[config.mk]
export PLATFORM = asap7
export DESIGN_NAME = morse_decoder_flat
export DESIGN_NICKNAME = d
export VERILOG_FILES = /design/src/rtl/morse_pkg.sv /design/src/rtl/morse_decoder_if.sv /design/src/rtl/morse_lut.sv /design/src/rtl/morse_decoder.sv /design/src/flat_wrapper.sv
export SDC_FILE = /design/constraint.sdc
export NUM_CORES = 1
export LEC_CHECK = 0
export BUFFER_PORTS_ARGS = -buffer_cell BUFx2_ASAP7_75t_R
export CAP_MARGIN = 10
export CORE_ASPECT_RATIO = 0.8
export CORE_MARGIN = 1.5
export CORE_UTILIZATION = 55
export CORNER = WC
export DETAILED_ROUTE_END_ITERATION = 7
export GPL_TIMING_DRIVEN = 0
export PLACE_DENSITY = 0.78
export RECOVER_POWER = 100
export SYNTH_ARGS = -nofsm -noshare
export SYNTH_HDL_FRONTEND = slang
export SYNTH_SLANG_ARGS = --single-unit
[constraint.sdc]
# times in ps, capacitances in fF
create_clock -name i_clk -period 525 [get_ports i_clk]
set_clock_uncertainty 10 [all_clocks]
set_input_delay 26.25 -clock i_clk [delete_from_list [all_inputs] [get_ports i_clk]]
set_output_delay 26.25 -clock i_clk [all_outputs]
set_load 1 [all_outputs]
[src/rtl/morse_pkg.sv]
// Shared types and constants for the Morse receive path.
// FSM states, element encoding, LUT key bundle and ASCII codes.
package morse_pkg;

    typedef enum logic [1:0] {
        IDLE,
        MARK,
        GAP,
        WAIT_WORD
    } state_t;

    typedef enum logic {
        DOT  = 1'b0,
        DASH = 1'b1
    } elem_t;

    typedef logic [7:0] ascii_t;

    // LUT key: element count plus right-aligned pattern,
    // first element in the highest used bit.
    typedef struct packed {
        logic [2:0] len;
        logic [4:0] pat;
    } code_t;

    localparam ascii_t ASCII_SPACE   = 8'h20;
    localparam ascii_t ASCII_UNKNOWN = 8'h3F;

    localparam int unsigned MAX_ELEMS = 5;

endpackage

[src/rtl/morse_decoder_if.sv]
// Key/tick inputs and decoded-character outputs of morse_decoder.
// master: drives i_tick/i_key; slave: the decoder.
interface morse_decoder_if;
    import morse_pkg::*;

    logic   i_tick;
    logic   i_key;
    ascii_t o_char;
    logic   o_valid;
    logic   o_busy;

    modport master (
        output i_tick,
        output i_key,
        input  o_char,
        input  o_valid,
        input  o_busy
    );

    modport slave (
        input  i_tick,
        input  i_key,
        output o_char,
        output o_valid,
        output o_busy
    );

endinterface

[src/rtl/morse_lut.sv]
// Combinational ITU Morse lookup for A-Z and 0-9.
// i_code {len, pattern} in, o_ascii out ('?' on a miss).
module morse_lut
    import morse_pkg::*;
(
    input  code_t  i_code,
    output ascii_t o_ascii
);

    always_comb begin
        o_ascii = ASCII_UNKNOWN;
        case (i_code)
            {3'd2, 5'b00001}: o_ascii = 8'h41; // A .-
            {3'd4, 5'b01000}: o_ascii = 8'h42; // B -...
            {3'd4, 5'b01010}: o_ascii = 8'h43; // C -.-.
            {3'd3, 5'b00100}: o_ascii = 8'h44; // D -..
            {3'd1, 5'b00000}: o_ascii = 8'h45; // E .
            {3'd4, 5'b00010}: o_ascii = 8'h46; // F ..-.
            {3'd3, 5'b00110}: o_ascii = 8'h47; // G --.
            {3'd4, 5'b00000}: o_ascii = 8'h48; // H ....
            {3'd2, 5'b00000}: o_ascii = 8'h49; // I ..
            {3'd4, 5'b00111}: o_ascii = 8'h4A; // J .---
            {3'd3, 5'b00101}: o_ascii = 8'h4B; // K -.-
            {3'd4, 5'b00100}: o_ascii = 8'h4C; // L .-..
            {3'd2, 5'b00011}: o_ascii = 8'h4D; // M --
            {3'd2, 5'b00010}: o_ascii = 8'h4E; // N -.
            {3'd3, 5'b00111}: o_ascii = 8'h4F; // O ---
            {3'd4, 5'b00110}: o_ascii = 8'h50; // P .--.
            {3'd4, 5'b01101}: o_ascii = 8'h51; // Q --.-
            {3'd3, 5'b00010}: o_ascii = 8'h52; // R .-.
            {3'd3, 5'b00000}: o_ascii = 8'h53; // S ...
            {3'd1, 5'b00001}: o_ascii = 8'h54; // T -
            {3'd3, 5'b00001}: o_ascii = 8'h55; // U ..-
            {3'd4, 5'b00001}: o_ascii = 8'h56; // V ...-
            {3'd3, 5'b00011}: o_ascii = 8'h57; // W .--
            {3'd4, 5'b01001}: o_ascii = 8'h58; // X -..-
            {3'd4, 5'b01011}: o_ascii = 8'h59; // Y -.--
            {3'd4, 5'b01100}: o_ascii = 8'h5A; // Z --..
            {3'd5, 5'b11111}: o_ascii = 8'h30; // 0
            {3'd5, 5'b01111}: o_ascii = 8'h31; // 1
            {3'd5, 5'b00111}: o_ascii = 8'h32; // 2
            {3'd5, 5'b00011}: o_ascii = 8'h33; // 3
            {3'd5, 5'b00001}: o_ascii = 8'h34; // 4
            {3'd5, 5'b00000}: o_ascii = 8'h35; // 5
            {3'd5, 5'b10000}: o_ascii = 8'h36; // 6
            {3'd5, 5'b11000}: o_ascii = 8'h37; // 7
            {3'd5, 5'b11100}: o_ascii = 8'h38; // 8
            {3'd5, 5'b11110}: o_ascii = 8'h39; // 9
            default:          o_ascii = ASCII_UNKNOWN;
        endcase
    end

endmodule

[src/rtl/morse_decoder.sv]
// Straight-key Morse receiver: times marks/gaps in dot units, emits ASCII.
// Ports: i_clk, i_rst_n, bus (i_tick, i_key in; o_char, o_valid, o_busy out).
module morse_decoder
    import morse_pkg::*;
#(
    parameter int CNT_WIDTH      = 4,
    parameter int DASH_MIN       = 2,
    parameter int LETTER_GAP_MIN = 2,
    parameter int WORD_GAP_MIN   = 5
) (
    input  logic             i_clk,
    input  logic             i_rst_n,
    morse_decoder_if.slave   bus
);

    localparam logic [CNT_WIDTH-1:0] CNT_MAX = '1;
    localparam logic [CNT_WIDTH-1:0] DASH_TH = CNT_WIDTH'(DASH_MIN);
    localparam logic [CNT_WIDTH-1:0] LG_LAST = CNT_WIDTH'(LETTER_GAP_MIN - 1);
    localparam logic [CNT_WIDTH-1:0] WG_LAST = CNT_WIDTH'(WORD_GAP_MIN - 1);
    localparam logic [2:0]           E_LAST  = 3'(MAX_ELEMS);

    logic key_s1;
    logic key_s2;
    logic key_d;
    logic key_rise;
    logic key_fall;

    state_t state;
    state_t state_n;

    logic [CNT_WIDTH-1:0] cnt;
    logic [2:0]           elem_cnt;
    logic [4:0]           pattern;
    logic                 ovf;

    logic   store;
    elem_t  elem;
    logic   emit_chr;
    logic   emit_spc;
    logic   keep_cnt;
    logic   cnt_clr;
    ascii_t lut_char;
    code_t  code;

    // Two-flop synchronizer plus one delay flop for edge detection.
    always_ff @(posedge i_clk or negedge i_rst_n) begin
        if (!i_rst_n) begin
            key_s1 <= 1'b0;
            key_s2 <= 1'b0;
            key_d  <= 1'b0;
        end else begin
            key_s1 <= bus.i_key;
            key_s2 <= key_s1;
            key_d  <= key_s2;
        end
    end

    assign key_rise = key_s2 & ~key_d;
    assign key_fall = ~key_s2 & key_d;

    always_ff @(posedge i_clk or negedge i_rst_n) begin
        if (!i_rst_n) begin
            state <= IDLE;
        end else begin
            state <= state_n;
        end
    end

    // Key rise is checked first so it beats a same-cycle gap tick.
    always_comb begin
        state_n  = state;
        store    = 1'b0;
        elem     = DOT;
        emit_chr = 1'b0;
        emit_spc = 1'b0;
        keep_cnt = 1'b0;
        unique case (state)
            IDLE: begin
                if (key_rise) begin
                    state_n = MARK;
                end
            end
            MARK: begin
                if (key_fall) begin
                    store   = 1'b1;
                    elem    = (cnt >= DASH_TH) ? DASH : DOT;
                    state_n = GAP;
                end
            end
            GAP: begin
                if (key_rise) begin
                    state_n = MARK;
                end else if (bus.i_tick && cnt == LG_LAST) begin
                    emit_chr = 1'b1;
                    keep_cnt = 1'b1;
                    state_n  = WAIT_WORD;
                end
            end
            WAIT_WORD: begin
                if (key_rise) begin
                    state_n = MARK;
                end else if (bus.i_tick && cnt == WG_LAST) begin
                    emit_spc = 1'b1;
                    state_n  = IDLE;
                end
            end
            default: begin
                state_n = IDLE;
            end
        endcase
    end

    // Word gap is timed from the end of the last mark, so the
    // GAP -> WAIT_WORD move keeps the running count.
    assign cnt_clr = (state_n != state) && !keep_cnt;

    always_ff @(posedge i_clk or negedge i_rst_n) begin
        if (!i_rst_n) begin
            cnt <= '0;
        end else if (cnt_clr) begin
            cnt <= '0;
        end else if (bus.i_tick && cnt != CNT_MAX) begin
            cnt <= cnt + 1'b1;
        end
    end

    always_ff @(posedge i_clk or negedge i_rst_n) begin
        if (!i_rst_n) begin
            elem_cnt <= '0;
            pattern  <= '0;
            ovf      <= 1'b0;
        end else if (store) begin
            if (elem_cnt == E_LAST) begin
                ovf <= 1'b1;
            end else begin
                pattern  <= {pattern[3:0], elem};
                elem_cnt <= elem_cnt + 1'b1;
            end
        end else if (emit_chr) begin
            elem_cnt <= '0;
            pattern  <= '0;
            ovf      <= 1'b0;
        end
    end

    assign code.len = elem_cnt;
    assign code.pat = pattern;

    morse_lut u_lut (
        .i_code  (code),
        .o_ascii (lut_char)
    );

    always_ff @(posedge i_clk or negedge i_rst_n) begin
        if (!i_rst_n) begin
            bus.o_valid <= 1'b0;
            bus.o_char  <= '0;
        end else begin
            bus.o_valid <= emit_chr | emit_spc;
            if (emit_spc) begin
                bus.o_char <= ASCII_SPACE;
            end else if (emit_chr) begin
                bus.o_char <= ovf ? ASCII_UNKNOWN : lut_char;
            end
        end
    end

    assign bus.o_busy = (state == MARK) || (state == GAP);

endmodule

[src/flat_wrapper.sv]
// flat-port wrapper written by rule: the top's interface ports become plain ports
module morse_decoder_flat import morse_pkg::*;
#(
    parameter int CNT_WIDTH      = 4,
    parameter int DASH_MIN       = 2,
    parameter int LETTER_GAP_MIN = 2,
    parameter int WORD_GAP_MIN   = 5
)
  (i_clk, i_rst_n, bus_i_tick, bus_i_key, bus_o_char, bus_o_valid, bus_o_busy);
  morse_decoder_if bus_i ();
  input  logic i_clk;
  input  logic i_rst_n;
  input wire logic [$bits(bus_i.i_tick)-1:0] bus_i_tick;
  input wire logic [$bits(bus_i.i_key)-1:0] bus_i_key;
  output wire logic [$bits(bus_i.o_char)-1:0] bus_o_char;
  output wire logic [$bits(bus_i.o_valid)-1:0] bus_o_valid;
  output wire logic [$bits(bus_i.o_busy)-1:0] bus_o_busy;
  assign bus_i.i_tick = bus_i_tick;
  assign bus_i.i_key = bus_i_key;
  assign bus_o_char = bus_i.o_char;
  assign bus_o_valid = bus_i.o_valid;
  assign bus_o_busy = bus_i.o_busy;
  morse_decoder #(.CNT_WIDTH(CNT_WIDTH), .DASH_MIN(DASH_MIN), .LETTER_GAP_MIN(LETTER_GAP_MIN), .WORD_GAP_MIN(WORD_GAP_MIN)) u_core (.i_clk(i_clk), .i_rst_n(i_rst_n), .bus(bus_i));
endmodule
[asap7_excerpts/config.mk]
# Excerpt of asap7/config.mk
# A value set with ?= is a default, which the design's own settings replace.
export DONT_USE_CELLS          = *x1p*_ASAP7* *xp*_ASAP7*
export DONT_USE_CELLS          += SDF* ICG*
export IO_PLACER_H             ?= M4
export IO_PLACER_V             ?= M5
export MIN_ROUTING_LAYER       ?= M2
export MIN_CLK_ROUTING_LAYER   ?= M4
export MAX_ROUTING_LAYER       ?= M7
[asap7_excerpts/tech.lef]
# Excerpt of asap7/lef/asap7_tech_1x_201209.lef
LAYER M1
  TYPE ROUTING ;
  DIRECTION VERTICAL ;
  PITCH 0.036 ;
  WIDTH 0.018 ;
END M1
LAYER M2
  TYPE ROUTING ;
  DIRECTION HORIZONTAL ;
  WIDTH 0.018 ;
  PITCH 0.045 0.036 ;
END M2
LAYER M3
  TYPE ROUTING ;
  DIRECTION VERTICAL ;
  PITCH 0.036 ;
  WIDTH 0.018 ;
END M3
LAYER M4
  TYPE ROUTING ;
  DIRECTION HORIZONTAL ;
  PITCH 0.048 ;
  WIDTH 0.024 ;
END M4
LAYER M5
  TYPE ROUTING ;
  DIRECTION VERTICAL ;
  PITCH 0.048 ;
  WIDTH 0.024 ;
END M5
LAYER M6
  TYPE ROUTING ;
  DIRECTION HORIZONTAL ;
  PITCH 0.064 ;
  WIDTH 0.032 ;
END M6
LAYER M7
  TYPE ROUTING ;
  DIRECTION VERTICAL ;
  PITCH 0.064 ;
  WIDTH 0.032 ;
  TYPE ROUTING ;
  DIRECTION VERTICAL ;
END M7
# Excerpt of asap7/lef/asap7sc7p5t_28_R_1x_220121a.lef
SITE asap7sc7p5t
  CLASS CORE ;
  SIZE 0.054 BY 0.270 ;
END asap7sc7p5t
[asap7_excerpts/setRC.tcl]
# Excerpt of asap7/setRC.tcl
# Resistance in kohm and capacitance in fF, per um of wire. Final timing uses extracted values instead.
set_layer_rc -layer M2 -resistance 4.62311E-02 -capacitance 1.84542E-01
set_layer_rc -layer M3 -resistance 3.63251E-02 -capacitance 1.53955E-01
set_layer_rc -layer M4 -resistance 2.03083E-02 -capacitance 1.89434E-01
set_layer_rc -layer M5 -resistance 1.93005E-02 -capacitance 1.71593E-01
set_layer_rc -layer M6 -resistance 1.18619E-02 -capacitance 1.76146E-01
set_layer_rc -layer M7 -resistance 1.25311E-02 -capacitance 1.47030E-01
set_wire_rc -signal -resistance 3.23151E-02 -capacitance 1.73323E-01
set_wire_rc -clock -resistance 5.13971E-02 -capacitance 1.44549E-01
[asap7_excerpts/cells.lib]
/* An excerpt, not the whole library; the values are those that the flow read. Cells: for some kinds
   of gate, the type with the most instances after synthesis (run 1). Some cells of the worst setup
   path after synthesis (run 1) are included. Some of that path's arcs have their delay table, in
   full. Of an arc's conditions, only those that set its delay on the path are kept. Further tables
   are examples, with their first few index points only. Units and nominal conditions, the same in
   each file, are given once. Everything else is left out. */
/* asap7/lib/NLDM/asap7sc7p5t_AO_RVT_SS_nldm_211120.lib.gz */
library (asap7sc7p5t_AO_RVT_SS_nldm_211120) {
  delay_model : table_lookup;
  capacitive_load_unit (1,ff);
  leakage_power_unit : "1pW";
  time_unit : "1ps";
  voltage_unit : "1V";
  nom_temperature : 100;
  nom_voltage : 0.63;
  operating_conditions (PVT_0P63V_100C) {
    process : 1;
    temperature : 100;
    voltage : 0.63;
  }
  lu_table_template (delay_template_7x7_x1) {
    variable_1 : input_net_transition;
    variable_2 : total_output_net_capacitance;
  }
  cell (AO21x1_ASAP7_75t_R) {
    area : 0.08748;
    leakage_power () {
      value : 1595.57;
    }
    pin (Y) {
      direction : output;
      function : "(A1 * A2) + (B)";
      max_capacitance : 46.08;
    }
    pin (A1) {
      direction : input;
      capacitance : 0.514506;
    }
    pin (A2) {
      direction : input;
      capacitance : 0.528252;
    }
    pin (B) {
      direction : input;
      capacitance : 0.529141;
    }
  }
  cell (AO32x1_ASAP7_75t_R) {
    area : 0.11664;
    pin (Y) {
      direction : output;
      function : "(A1 * A2 * A3) + (B1 * B2)";
      max_capacitance : 46.08;
      timing () {
        related_pin : "A3";
        timing_sense : positive_unate;
        timing_type : combinational;
        when : "(A1 * A2 * B1 * !B2)";
        cell_rise (delay_template_7x7_x1) {
          index_1 ("5, 10, 20, 40, 80, 160, 320");
          index_2 ("0.72, 1.44, 2.88, 5.76, 11.52, 23.04, 46.08");
          values ( \
            "33.3711, 39.2808, 49.5612, 68.5619, 105.628, 179.342, 326.521", \
            "34.5884, 40.4984, 50.7772, 69.7804, 106.848, 180.564, 327.741", \
            "36.7287, 42.633, 52.9088, 71.9249, 108.995, 182.714, 329.89", \
            "40.5242, 46.4387, 56.7447, 75.7345, 112.88, 186.613, 333.735", \
            "46.6712, 52.7477, 63.2249, 82.3337, 119.478, 193.188, 340.372", \
            "55.6351, 61.9372, 72.7572, 91.9875, 129.297, 203.032, 350.275", \
            "67.7465, 74.6689, 85.8185, 105.599, 142.882, 216.939, 364.268" \
          );
        }
      }
    }
    pin (A1) {
      direction : input;
      capacitance : 0.466978;
    }
    pin (A2) {
      direction : input;
      capacitance : 0.382854;
    }
    pin (A3) {
      direction : input;
      capacitance : 0.431154;
    }
    pin (B1) {
      direction : input;
      capacitance : 0.415392;
    }
    pin (B2) {
      direction : input;
      capacitance : 0.373094;
    }
  }
}
/* asap7/lib/NLDM/asap7sc7p5t_INVBUF_RVT_SS_nldm_220122.lib.gz */
library (asap7sc7p5t_INVBUF_RVT_SS_nldm_211120) {
  cell (INVx1_ASAP7_75t_R) {
    area : 0.04374;
    leakage_power () {
      value : 707.158;
    }
    pin (Y) {
      direction : output;
      function : "!A";
      max_capacitance : 46.08;
    }
    pin (A) {
      direction : input;
      capacitance : 0.578766;
    }
  }
}
/* asap7/lib/NLDM/asap7sc7p5t_OA_RVT_SS_nldm_211120.lib.gz */
library (asap7sc7p5t_OA_RVT_SS_nldm_211120) {
  lu_table_template (delay_template_7x7_x1) {
    variable_1 : input_net_transition;
    variable_2 : total_output_net_capacitance;
  }
  cell (OA211x2_ASAP7_75t_R) {
    area : 0.11664;
    pin (Y) {
      direction : output;
      function : "(A1 * B * C) + (A2 * B * C)";
      max_capacitance : 92.16;
      timing () {
        related_pin : "A1";
        timing_sense : positive_unate;
        timing_type : combinational;
        cell_fall (delay_template_7x7_x1) {
          index_1 ("5, 10, 20, 40, 80, 160, 320");
          index_2 ("1.44, 2.88, 5.76, 11.52, 23.04, 46.08, 92.16");
          values ( \
            "48.7493, 54.8439, 64.547, 80.7502, 109.99, 166.318, 278.167", \
            "49.9649, 56.0692, 65.7736, 81.9416, 111.195, 167.538, 279.357", \
            "52.2261, 58.3237, 67.9616, 84.1614, 113.373, 169.702, 281.57", \
            "56.8861, 62.9885, 72.6912, 88.8438, 118.083, 174.419, 286.267", \
            "65.9658, 72.1268, 81.8807, 97.9023, 127.023, 183.384, 295.138", \
            "79.7234, 86.2773, 96.5354, 113.163, 142.785, 199.203, 310.913", \
            "99.7409, 106.917, 117.877, 135.451, 165.633, 221.99, 334.234" \
          );
        }
      }
    }
    pin (A1) {
      direction : input;
      capacitance : 0.452518;
    }
    pin (A2) {
      direction : input;
      capacitance : 0.481403;
    }
    pin (B) {
      direction : input;
      capacitance : 0.364942;
    }
    pin (C) {
      direction : input;
      capacitance : 0.375156;
    }
  }
}
/* asap7/lib/NLDM/asap7sc7p5t_SEQ_RVT_SS_nldm_220123.lib */
library (asap7sc7p5t_SEQ_RVT_SS_nldm_220123) {
  power_lut_template (passive_power_template_7x1) {
    variable_1 : input_transition_time;
  }
  cell (DFFASRHQNx1_ASAP7_75t_R) {
    area : 0.37908;
    leakage_power () {
      value : 4004.39;
    }
    pin (QN) {
      direction : output;
      function : "IQN";
      max_capacitance : 46.08;
    }
    pin (CLK) {
      direction : input;
      capacitance : 0.433982;
      internal_power () {
        when : "(!D * !RESETN * !SETN * !QN)";
        rise_power (passive_power_template_7x1) {
          index_1 ("5, 10");
          values ( \
            "0.212268, 0.210696" \
          );
        }
      }
    }
    pin (D) {
      direction : input;
      capacitance : 0.527811;
    }
    pin (RESETN) {
      direction : input;
      capacitance : 0.704025;
    }
    pin (SETN) {
      direction : input;
      capacitance : 1.02641;
    }
    ff (IQN,IQNN) {
      clear : "!SETN";
      clocked_on : "CLK";
      next_state : "!D";
      preset : "!RESETN";
    }
  }
}
/* asap7/lib/NLDM/asap7sc7p5t_SIMPLE_RVT_SS_nldm_211120.lib.gz */
library (asap7sc7p5t_SIMPLE_RVT_SS_nldm_211120) {
  lu_table_template (delay_template_7x7_x1) {
    variable_1 : input_net_transition;
    variable_2 : total_output_net_capacitance;
  }
  cell (AND3x1_ASAP7_75t_R) {
    area : 0.08748;
    leakage_power () {
      value : 1507.8;
    }
    pin (Y) {
      direction : output;
      function : "(A * B * C)";
      max_capacitance : 46.08;
    }
    pin (A) {
      direction : input;
      capacitance : 0.548668;
    }
    pin (B) {
      direction : input;
      capacitance : 0.511133;
    }
    pin (C) {
      direction : input;
      capacitance : 0.510343;
    }
  }
  cell (OR3x1_ASAP7_75t_R) {
    area : 0.08748;
    leakage_power () {
      value : 1201.74;
    }
    pin (Y) {
      direction : output;
      function : "(A) + (B) + (C)";
      max_capacitance : 46.08;
    }
    pin (A) {
      direction : input;
      capacitance : 0.549179;
    }
    pin (B) {
      direction : input;
      capacitance : 0.510903;
    }
    pin (C) {
      direction : input;
      capacitance : 0.511424;
    }
  }
  cell (OR4x1_ASAP7_75t_R) {
    area : 0.10206;
    pin (Y) {
      direction : output;
      function : "(A) + (B) + (C) + (D)";
      max_capacitance : 46.08;
      timing () {
        related_pin : "D";
        timing_sense : positive_unate;
        timing_type : combinational;
        cell_fall (delay_template_7x7_x1) {
          index_1 ("5, 10, 20, 40, 80, 160, 320");
          index_2 ("0.72, 1.44, 2.88, 5.76, 11.52, 23.04, 46.08");
          values ( \
            "56.8821, 63.1783, 73.3117, 90.016, 119.582, 175.923, 287.422", \
            "57.9101, 64.2198, 74.318, 91.0416, 120.609, 176.954, 288.462", \
            "59.705, 66.0229, 76.118, 92.8381, 122.403, 178.752, 290.258", \
            "62.8918, 69.2171, 79.3043, 96.0238, 125.631, 181.93, 293.455", \
            "68.3739, 74.7798, 84.9038, 101.72, 131.353, 187.615, 299.114", \
            "75.2236, 81.9544, 92.5313, 109.861, 140.027, 196.596, 308.073", \
            "85.4376, 92.6479, 103.887, 121.816, 152.666, 209.758, 321.758" \
          );
        }
      }
    }
    pin (A) {
      direction : input;
      capacitance : 0.553988;
    }
    pin (B) {
      direction : input;
      capacitance : 0.50988;
    }
    pin (C) {
      direction : input;
      capacitance : 0.505853;
    }
    pin (D) {
      direction : input;
      capacitance : 0.524946;
    }
  }
}
# The excerpt's cells in the synthesized netlist (run 1)

Cells by type:

| library cell     | count | area of all instances (µm²) |
|---|---|---|
| INVx1            | 29    | 1.268 |
| DFFASRHQNx1      | 26    | 9.856 |
| AND3x1           | 20    | 1.750 |
| AO21x1           | 18    | 1.575 |
| OR3x1            | 9     | 0.787 |
| AO32x1           | 8     | 0.933 |
| OA211x2          | 6     | 0.700 |
| OR4x1            | 3     | 0.306 |
| other types (26) | 98    | 10.527 |
| all cells        | 217   | 27.702 |

# Slew, load and delay along the worst setup path after synthesis (run 1)

OpenSTA, ideal clock, no wires.

Path type: register -> register
Launch clock arrival: 0.0 ps

Arc by arc:

| library cell | pins      | transitions  | slew at the input (ps) | load capacitance (fF) | arc delay (ps) |
|---|---|---|---|---|---|
| DFFASRHQNx1  | CLK -> QN | rise -> rise | 0.0                    | 4.29                  | 106.1 |
| INVx1        | A -> Y    | rise -> fall | 81.1                   | 3.03                  | 45.2 |
| AND3x1       | A -> Y    | fall -> fall | 48.7                   | 3.33                  | 46.9 |
| OA211x2      | A1 -> Y   | fall -> fall | 38.4                   | 0.52                  | 52.6 |
| OR4x1        | D -> Y    | fall -> fall | 19.8                   | 1.70                  | 67.8 |
| OR4x2        | C -> Y    | fall -> fall | 32.6                   | 3.36                  | 83.9 |
| OAI21x1      | A1 -> Y   | fall -> rise | 38.5                   | 0.43                  | 22.3 |
| AO32x1       | A3 -> Y   | rise -> rise | 25.6                   | 0.51                  | 36.0 |
| BUFx2        | A -> Y    | rise -> rise | 19.0                   | 0.53                  | 26.2 |

Data arrival time: 487.0 ps
Data required time: 481.7 ps
Slack: -5.3 ps

==> results of run 1 <==
[flip-flops by register name, indices dropped and copies added, names as in the netlist]
| name | flops |
|---|---|
| u_core.ovf | 1 |
| u_core.key_s2 | 1 |
| u_core.bus.o_char | 7 |
| u_core.state | 2 |
| u_core.bus.o_valid | 1 |
| u_core.key_d | 1 |
| u_core.pattern | 5 |
| u_core.elem_cnt | 3 |
| u_core.cnt | 4 |
| u_core.key_s1 | 1 |
[layout make-up]
| class | count | area (um^2) | area share [%] |
|---|---|---|---|
| multi-input cells | 149 | 15.8 | 47.1 |
| flip-flops and latches | 26 | 9.86 | 29.3 |
| repair buffers | 38 | 2.89 | 8.59 |
| inverters | 30 | 1.40 | 4.16 |
| well taps | 46 | 1.34 | 3.99 |
| tie cells | 27 | 1.18 | 3.51 |
| plain buffers | 9 | 0.831 | 2.47 |
| clock buffers | 3 | 0.219 | 0.650 |
| clock inverters | 1 | 0.0729 | 0.217 |
[logic make-up (layout without fill, tap and decap cells)]
group           after synthesis  after routing  share of synthesized area, %
other cells                   2             27                         0.316
xor+xnor                      4              4                          2.32
flops                        26             26                          35.6
simple gates                 83             83                          28.7
buf+inv                      40             81                          8.00
compound gates               62             62                          25.1
[where the power goes]
group          switching [mW]  total [mW]  internal, mW
Clock                  0.0134      0.0188       0.00534
Combinational          0.0824       0.167        0.0839
Sequential             0.0132      0.0745        0.0613
Total                   0.109       0.260         0.151
[metrics by stage]
step | utilization (%) | setup TNS (ps) | hold WS [ps]
6_report | 68.7 | -33.5 | 4.67
2_1_floorplan | - | 0 | -12.0
5_1_grt | 68.7 | -63.1 | 4.88
3_3_place_gp | 63.5 | -153 | 23.0
3_5_place_dp | 63.5 | -151 | 23.3
4_1_cts | 67.4 | -34.6 | 0.570
[cell usage in the layout (no fill, tap or decap), drive strengths merged, types with 2 or more instances in the layout]
master,count
BUF,50
OR3,9
OR5,3
DFFASRHQN,26
AO21,19
AND3,20
OAI21,8
XOR2,3
INV,31
AO221,2
OR4,4
AND2,15
OR2,2
TIEHI,26
AND5,5
NAND2,7
AOI211,3
AO32,8
AOI21,6
OA211,6
NOR2,6
OA21,6
OAI22,3
AND4,11
[worst max-delay path, delay by kind of cell (launching register included)]
kind                   cells  cell delay, ps
DFF                        1             117
and+or+nand+nor            4             210
AOI/OAI and AO/OA          3             127
buffers and inverters      1              40
[what timing repair did]
action,4_1_cts,5_1_grt
hold buffers,6,1
setup endpoints to repair,7,7
hold endpoints to repair,30,1
pin swaps,8,5
gates resized for setup,4,5
setup buffers,14,5
[per-layer routing]
layer,vias up,track usage [%]
M1,892,-
M2,1247,15.1
M3,184,13.4
M4,9,2.17
M5,0,0.573
M6,0,0
M7,-,0
[worst max path at each step]
| stage | start | end | cells past startpoint | slack (ps) |
|---|---|---|---|---|
| floorplan | u_core.pattern[2]$_DFFE_PN0P_ | u_core.bus.o_char[0]$_DFFE_PN0P_ | 7 | 0.4 |
| global placement | u_core.elem_cnt[1]$_DFFE_PN0P_ | u_core.bus.o_char[2]$_DFFE_PN0P_ | 8 | -30 |
| detailed placement | u_core.elem_cnt[1]$_DFFE_PN0P_ | u_core.bus.o_char[2]$_DFFE_PN0P_ | 8 | -30 |
| CTS | u_core.elem_cnt[0]$_DFFE_PN0P_ | u_core.bus.o_char[3]$_DFFE_PN0P_ | 7 | -10 |
| global route | u_core.pattern[0]$_DFFE_PN0P_ | u_core.bus.o_char[3]$_DFFE_PN0P_ | 8 | -18 |
| finish | u_core.pattern[0]$_DFFE_PN0P_ | u_core.bus.o_char[3]$_DFFE_PN0P_ | 8 | -11 |
==> impl_metrics.tcl, run 1 <==
set metrics [dict create \
    status "finished with violations" \
    violations "setup timing" \
    drc 0 \
    slew_headroom_pct 46.1 \
    overflow 0 \
    cts.sinks 26 \
    ff2ff_path_depth 8 \
    cts_buffers 3 \
    core_region_area_um2 49.0 \
    period_needed_ps 536 \
    p_leak_nw 376 \
    wl_um 572 \
    grt_pass1_wl_um 912 \
    setup_slack_ps -10.5 \
    cap_violations 0 \
    required_ps 559 \
    fmax_mhz 1870 \
    synthFlopType "DFFASRHQNx1" \
    synth_top_area_share_pct 35.6 \
    rows 23 \
    power_density_nw_per_um2 7730 \
    synth_cell_type_count 34 \
    dieHeight_um 9.35 \
    path_class "reg2reg" \
    portBuffers 12 \
    cp_data_arrival_time_ps 570 \
    via_per_inst 7.09 \
    r2r_start "u_core.pattern[0]$_DFFE_PN0P_" \
    wl_m2_um 207 \
    hold_violations 0 \
    setup_viol 4 \
    drt-pass1-iter-count 4 \
    grt_pass1_vias 1978 \
    yosysTopAreaCell "DFFASRHQNx1" \
    critical-path-max-stage-delay_ps 117 \
    ant_nets 0 \
    critPathLaunchType "register" \
    drive_gt1_share_pct 33.9 \
    clockBufferDepth 2 \
    top_layer_used "M5" \
    min_period_over_period_pct 102 \
    dp_cells 300 \
    dpl-instance-area_um2 31.1 \
    ys_seq_area_share_pct 35.6 \
    yosysMostFrequentCell "INVx1" \
    synthToLayoutAreaGrowth_pct 21.4 \
    crit_top_cell "AND2x4" \
    nFillCells 249 \
    final_cells 329 \
    htree_levels 1 \
    worst_pin_slew_ps 173 \
    num_vias 2332 \
    start_util_pct 56.6 \
    path_cells "BUFx6f > AND2x4 > AND2x4 > AO32x1 > OR4x1 > OR4x2 > OA211x2 > OAI22x1" \
    rsz0062_at_grt "yes" \
    syn_area_um2 27.7 \
    die_w_um 10.9 \
    avgSynthCellArea_um2 0.128 \
    m3_length_um 289 \
    grtUsageTotal_pct 6.50 \
    rrSetupSlack_ps -11 \
    drtIter0Drc 61 \
    clock_latency_ps 75 \
    syn_inst 217 \
    path_clk_slew_ps 68 \
    vdd_drop_max_mv 3.10 \
    cpMaxStageDelayCell "DFFASRHQNx1" \
    post-place-ws_ps -29.7 \
    ys_warn_count 1 \
    synth_area_leaders "DFFASRHQNx1, AND3x1, AO21x1" \
    root_buffer "BUFx2" \
    gp_congestion 0.515 \
    io_pins 14 \
    fin_nets 288 \
    final_max_slew_viol_count 0 \
    grt_start_max_net_pins 27 \
    crit_fanout 6 \
    synth_common_cells "INVx1, DFFASRHQNx1, AND3x1" \
    place_hpwl_um 402 \
    n_antenna_cell 0 \
    wl_m4_um 71 \
    ys_seq_elements 26 \
    p_total_uw 260 \
    cp-end-kind "register" \
    cts_tree "done" \
    r2r_end "u_core.bus.o_char[3]$_DFFE_PN0P_" \
    synthArstFlopShare_pct 100 \
    design_area_um2 33.6 \
    wl_per_cell_um 1.74 \
    hp-class "in2async" \
    die_area_um2 102 \
]
No activity file was read; power rests on OpenSTA's default activity.
==> inputs of run 2 (changes only) <==
--- a/config.mk
+++ b/config.mk
@@ -5,13 +5,13 @@
 export SDC_FILE = /design/constraint.sdc
 export NUM_CORES = 1
 export LEC_CHECK = 0
-export BUFFER_PORTS_ARGS = -buffer_cell BUFx2_ASAP7_75t_R
 export CAP_MARGIN = 10
 export CORE_ASPECT_RATIO = 0.8
 export CORE_MARGIN = 1.5
-export CORE_UTILIZATION = 55
+export CORE_UTILIZATION = 57
 export CORNER = WC
 export DETAILED_ROUTE_END_ITERATION = 7
+export DONT_BUFFER_PORTS = 1
 export GPL_TIMING_DRIVEN = 0
 export PLACE_DENSITY = 0.78
 export RECOVER_POWER = 100
==> run 2 against run 1 <==
Against the previous run:
- the run still ends with setup timing unresolved
- critical path depth decreased by 1
- via count is 0.51% lower
- final area is 1.3% lower
- clock power rose by 22%
- maximum frequency rose by 1.3%
- highest routed layer unchanged
==> impl_metrics.tcl, run 2 (synthesis gave the netlist of run 1 again) <==
set metrics [dict create \
    status "finished with violations" \
    violations "setup timing" \
    cap_violations 0 \
    p_clk_share_pct 8.8 \
    cp_data_arrival_time_ps 563 \
    n_antenna_cell 0 \
    grt_pass1_vias 1953 \
    final_cell_mix "BUFx2, DFFASRHQNx1, TIEHIx1, INVx1" \
    portBuffers 0 \
    die_area_um2 99.7 \
    ant_nets 0 \
    period_needed_ps 529 \
    power_frac_comb_pct 62.8 \
    startpoint "u_core.pattern[4]$_DFFE_PN0P_" \
    gp_congestion 0.562 \
    cts_tree "done" \
    ff2ff_path_depth 7 \
    place_hpwl_um 395 \
    start_util_pct 60.0 \
    cpMaxStageDelayCell "DFFASRHQNx1" \
    vdd_drop_max_mv 2.91 \
    wl_per_cell_um 1.75 \
    io_pins 14 \
    r2r_end "u_core.bus.o_char[1]$_DFFE_PN0P_" \
    endpoint "u_core.bus.o_char[1]$_DFFE_PN0P_" \
    hp-class "in2async" \
    fin_nets 284 \
    dp_cells 286 \
    critical-path-max-stage-delay_ps 116 \
    regArea_um2 9.86 \
    setup_viol 4 \
    wl_um 566 \
    path_cells "BUFx2 > AND4x1 > AO32x1 > OR4x1 > OR4x2 > OA211x2 > OAI22x1" \
    seqPwrFrac_pct 28.4 \
    layout_commonest_cell "BUFx2" \
    final_max_slew_viol_count 0 \
    multi_input_area_um2 15.8 \
    p_leak_nw 367 \
    nFillCells 251 \
    min_period_over_period_pct 101 \
    dieHeight_um 9.24 \
    clockBufferDepth 2 \
    top_register "u_core.bus.o_char" \
    cts_buffers 3 \
    largest_registers "u_core.bus.o_char: 7 flops, u_core.pattern: 5 flops, u_core.cnt: 4 flops" \
    critPathLaunchType "register" \
    synthToLayoutAreaGrowth_pct 19.8 \
    setup_slack_ps -3.63 \
    hold_slack_ps 3.73 \
    overflow 0 \
    power_density_nw_per_um2 7810 \
    path_clk_slew_ps 68 \
    p_int_uw 152 \
    cts.sinks 26 \
    switching_power_uw 107 \
    rrSetupSlack_ps -4 \
    drt-pass1-iter-count 4 \
    final_cells 323 \
    worst_pin_slew_ps 170 \
    slew_headroom_pct 46.9 \
    fmax_mhz 1890 \
    crit_fanout 10 \
    design_area_um2 33.2 \
    r2r_start "u_core.pattern[4]$_DFFE_PN0P_" \
    hold_violations 0 \
    drive_gt1_share_pct 33.3 \
    switching_share_pct 41.4 \
    core_region_area_um2 46.2 \
    root_buffer "BUFx2" \
    clock_latency_ps 75 \
    largest_register_ffs 7 \
    post-place-ws_ps -29.8 \
    rsz0062_at_grt "yes" \
    drtIter0Drc 44 \
    grt_start_max_net_pins 27 \
    via_per_inst 7.18 \
    dpl-instance-area_um2 30.2 \
    grt_pass1_wl_um 880 \
    num_vias 2320 \
    drc 0 \
    rows 22 \
    path_class "reg2reg" \
    die_w_um 10.8 \
    grtUsageTotal_pct 6.63 \
    required_ps 559 \
    htree_levels 1 \
    cp-end-kind "register" \
]
-- run 2: per-layer routing --
metal  share of wire, %  wire length [um]  track usage, %
M3                   49               277            12.5
M4                   14                80            2.12
M5                  1.4                 8           0.951
M7                    0                 0               0
M2                   35               200            16.8
M6                    0                 0               0
-- run 2: worst min-delay path by stage --
stage | start | to | slack [ps] | cells after the start
after floorplan | i_rst_n | u_core.bus.o_char[0]$_DFFE_PN0P_ | -12 | 0
after global placement | i_rst_n | u_core.cnt[2]$_DFFE_PN0P_ | -11 | 0
after detailed placement | i_rst_n | u_core.cnt[2]$_DFFE_PN0P_ | -11 | 0
after CTS | i_rst_n | u_core.cnt[0]$_DFFE_PN0P_ | 7 | 3
after global routing | bus_i_key | u_core.key_s1$_DFF_PN0_ | 5 | 4
final | i_rst_n | u_core.cnt[0]$_DFFE_PN0P_ | 4 | 3
-- run 2: repair_timing --
item | in CTS | in global routing
setup endpoints to repair | 7 | 8
pin swaps | 5 | 6
setup buffers | 13 | 10
endpoints found under the hold margin | 32 | 0
hold buffers | 11 | 0
resized for setup | 5 | 4
-- run 2: area by class of cell --
type / count / share of cell area, %
tie: 27 / 3.56
sequential: 26 / 29.7
inverter: 30 / 4.22
clock buffer: 4 / 1.19
tap: 44 / 3.86
buffer: 9 / 2.46
timing repair buffer: 34 / 7.55
multi-input combinational: 149 / 47.5
-- run 2: worst max-delay path: cells and delay by family (launching register included) --
| family | cells | cell delay (ps) |
|---|---|---|
| flops | 1 | 116 |
| compound gates | 3 | 130 |
| buf+inv | 1 | 59 |
| simple gates | 3 | 183 |
-- run 2: per-stage QoR --
step	util (%)	power [mW]	setup TNS (ps)
after floorplan	-	0.198	0
after global placement	65.3	0.212	-172
after detailed placement	65.3	0.213	-165
after CTS	70.1	0.248	-11.0
after global routing	71.9	0.269	-51.5
final	71.9	0.259	-10.5
-- run 2: power by group through the flow --
stage               logic (mW)  registers (mW)  clock network [mW]
floorplan                0.122          0.0755                   0
global placement         0.135          0.0774                   0
detailed placement       0.135          0.0776                   0
CTS                      0.150          0.0745              0.0231
global route             0.170          0.0749              0.0244
finish                   0.163          0.0737              0.0229
==> inputs of run 3 (changes only) <==
==> constraint.sdc (replaced) <==
# times in ps, capacitances in fF
create_clock -name i_clk -period 440 [get_ports i_clk]
set_clock_uncertainty 10 [all_clocks]
set_input_delay 22 -clock i_clk [delete_from_list [all_inputs] [get_ports i_clk]]
set_output_delay 22 -clock i_clk [all_outputs]
set_load 1 [all_outputs]
==> run 3 against run 2 <==
Against the previous run:
- sequential share of layout area shrank 0.53 points
- maximum frequency shrank 0.81%
- critical endpoint unchanged
- first-iteration DRC count shrank 4.5%
- largest power group unchanged
- clock power grew 20%
- the run still ends with setup timing unresolved
==> impl_metrics.tcl, run 3 (synthesis gave the netlist of run 1 again) <==
set metrics [dict create \
    cp_data_arrival_time_ps 570 \
    core_region_area_um2 46.2 \
    final_max_slew_viol_count 0 \
    final_cell_mix "BUFx2, DFFASRHQNx1, TIEHIx1, INVx1" \
    dp_cells 286 \
    violations "setup timing" \
    worst_pin_slew_ps 171 \
    wl_m2_um 196 \
    grt_start_max_net_pins 27 \
    overflow 0 \
    nFillCells 216 \
    wl_m4_um 91 \
    path_class "reg2reg" \
    root_buffer "BUFx2" \
    htree_levels 1 \
    multi_input_area_um2 15.9 \
    via_per_inst 7.20 \
    crit_fanout 6 \
    largest_register_ffs 7 \
    cp-end-kind "register" \
    min_period_over_period_pct 121 \
    cts.sinks 26 \
    final_cells 327 \
    p_total_uw 315 \
    top_register "u_core.bus.o_char" \
    path_buf_inv 0 \
    n_antenna_cell 0 \
    period_needed_ps 533 \
    drc 0 \
    path_cells "AND2x4 > AND3x4 > OA211x2 > OR4x1 > OR4x2 > OA211x2 > OAI22x1" \
    drive_gt1_share_pct 35.0 \
    grtUsageTotal_pct 6.88 \
    required_ps 477 \
    status "finished with violations" \
    setup_tns_ps -589 \
    num_vias 2354 \
    ant_nets 0 \
    portBuffers 0 \
    critPathLaunchType "register" \
    setup_slack_ps -92.9 \
    wl_per_cell_um 1.72 \
    grt_pass1_vias 2030 \
    r2r_end "u_core.bus.o_char[1]$_DFFE_PN0P_" \
    top_layer_used "M5" \
    layout_commonest_cell "BUFx2" \
    r2r_start "u_core.elem_cnt[0]$_DFFE_PN0P_" \
    io_pins 14 \
    fin_nets 288 \
    rows 22 \
    critical-path-max-stage-delay_ps 127 \
    cts_tree "done" \
    regArea_um2 9.86 \
    drtIter0Drc 42 \
    die_w_um 10.8 \
    cpMaxStageDelayCell "DFFASRHQNx1" \
    hp-class "in2async" \
    dieHeight_um 9.24 \
    power_density_nw_per_um2 9310 \
    slew_headroom_pct 46.7 \
    rrSetupSlack_ps -93 \
    setup_viol 7 \
    synthToLayoutAreaGrowth_pct 22.0 \
    clockBufferDepth 2 \
    p_leak_nw 379 \
    critPathTopFamily "simple AND/OR/NAND/NOR gates" \
    drt-pass1-iter-count 3 \
    vdd_drop_max_mv 3.79 \
    die_area_um2 99.7 \
    cap_violations 0 \
    crit_top_cell "OA211x2" \
    largest_registers "u_core.bus.o_char: 7 flops, u_core.pattern: 5 flops, u_core.cnt: 4 flops" \
    rsz0062_at_grt "yes" \
    wl_um 562 \
    hold_violations 0 \
    clock_latency_ps 76 \
    m3_length_um 270 \
    grt_pass1_wl_um 918 \
    path_clk_slew_ps 68 \
    ff2ff_path_depth 7 \
    gp_congestion 0.534 \
    place_hpwl_um 392 \
    cts_buffers 3 \
    fmax_mhz 1880 \
    start_util_pct 60.0 \
]
[run 3: worst max path at each step]
stage                     depth (start not counted)                                to                            from  slack [ps]
after global routing                              7  u_core.bus.o_char[1]$_DFFE_PN0P_   u_core.pattern[4]$_DFFE_PN0P_        -110
after detailed placement                          8  u_core.bus.o_char[2]$_DFFE_PN0P_  u_core.elem_cnt[1]$_DFFE_PN0P_        -114
final                                             7  u_core.bus.o_char[1]$_DFFE_PN0P_  u_core.elem_cnt[0]$_DFFE_PN0P_         -93
after global placement                            8  u_core.bus.o_char[2]$_DFFE_PN0P_  u_core.elem_cnt[1]$_DFFE_PN0P_        -113
after floorplan                                   8  u_core.bus.o_char[2]$_DFFE_PN0P_   u_core.pattern[2]$_DFFE_PN0P_         -83
after CTS                                         7  u_core.bus.o_char[3]$_DFFE_PN0P_  u_core.elem_cnt[0]$_DFFE_PN0P_        -100
[run 3: worst register-to-register path, stage delays in order, from the launching register on]
cell	delay, ps
DFFASRHQNx1	127
AND2x4	47
AND3x4	43
OA211x2	49
OR4x1	69
OR4x2	81
OA211x2	58
OAI22x1	23
[run 3: cell type report]
type	instances	share of cell area, %
buffer	9	2.42
clock buffer	4	1.16
inverter	30	4.14
multi-input combinational	149	47.2
sequential	26	29.2
tap	44	3.80
tie	27	3.49
timing repair buffer	38	8.67
[run 3: timing repair]
item / 4_1_cts / 5_1_grt
hold buffers: 11 / 1
gates cloned: 0 / 0
setup buffers: 19 / 7
pin swaps: 9 / 9
setup endpoints to repair: 13 / 7
hold endpoints to repair: 33 / 1
resized for setup: 5 / 6
[run 3: through the flow]
step	utilization (%)	worst slack (ps)	hold slack, ps	area, um^2
after floorplan	-	-82.9	-16.2	29.0
after global placement	65.5	-113	-15.5	30.2
after detailed placement	65.5	-114	-15.6	30.2
after CTS	71.5	-100	1.76	33.0
after global routing	73.2	-110	5.82	33.8
final	73.2	-92.9	0.0347	33.8
[run 3: power by group]
part	leakage [nW]	internal (mW)	switching (mW)	total, mW
clock network	6.13	0.0115	0.0159	0.0274
logic	313	0.100	0.102	0.202
registers	59.6	0.0731	0.0118	0.0849
total	379	0.185	0.129	0.315
[run 3: per-layer routing]
layer	vias up	GRT usage (%)
M4	9	2.46
M2	1247	17.4
M3	206	12.9
M5	0	0.827
M6	0	0
M1	892	-
M7	-	0
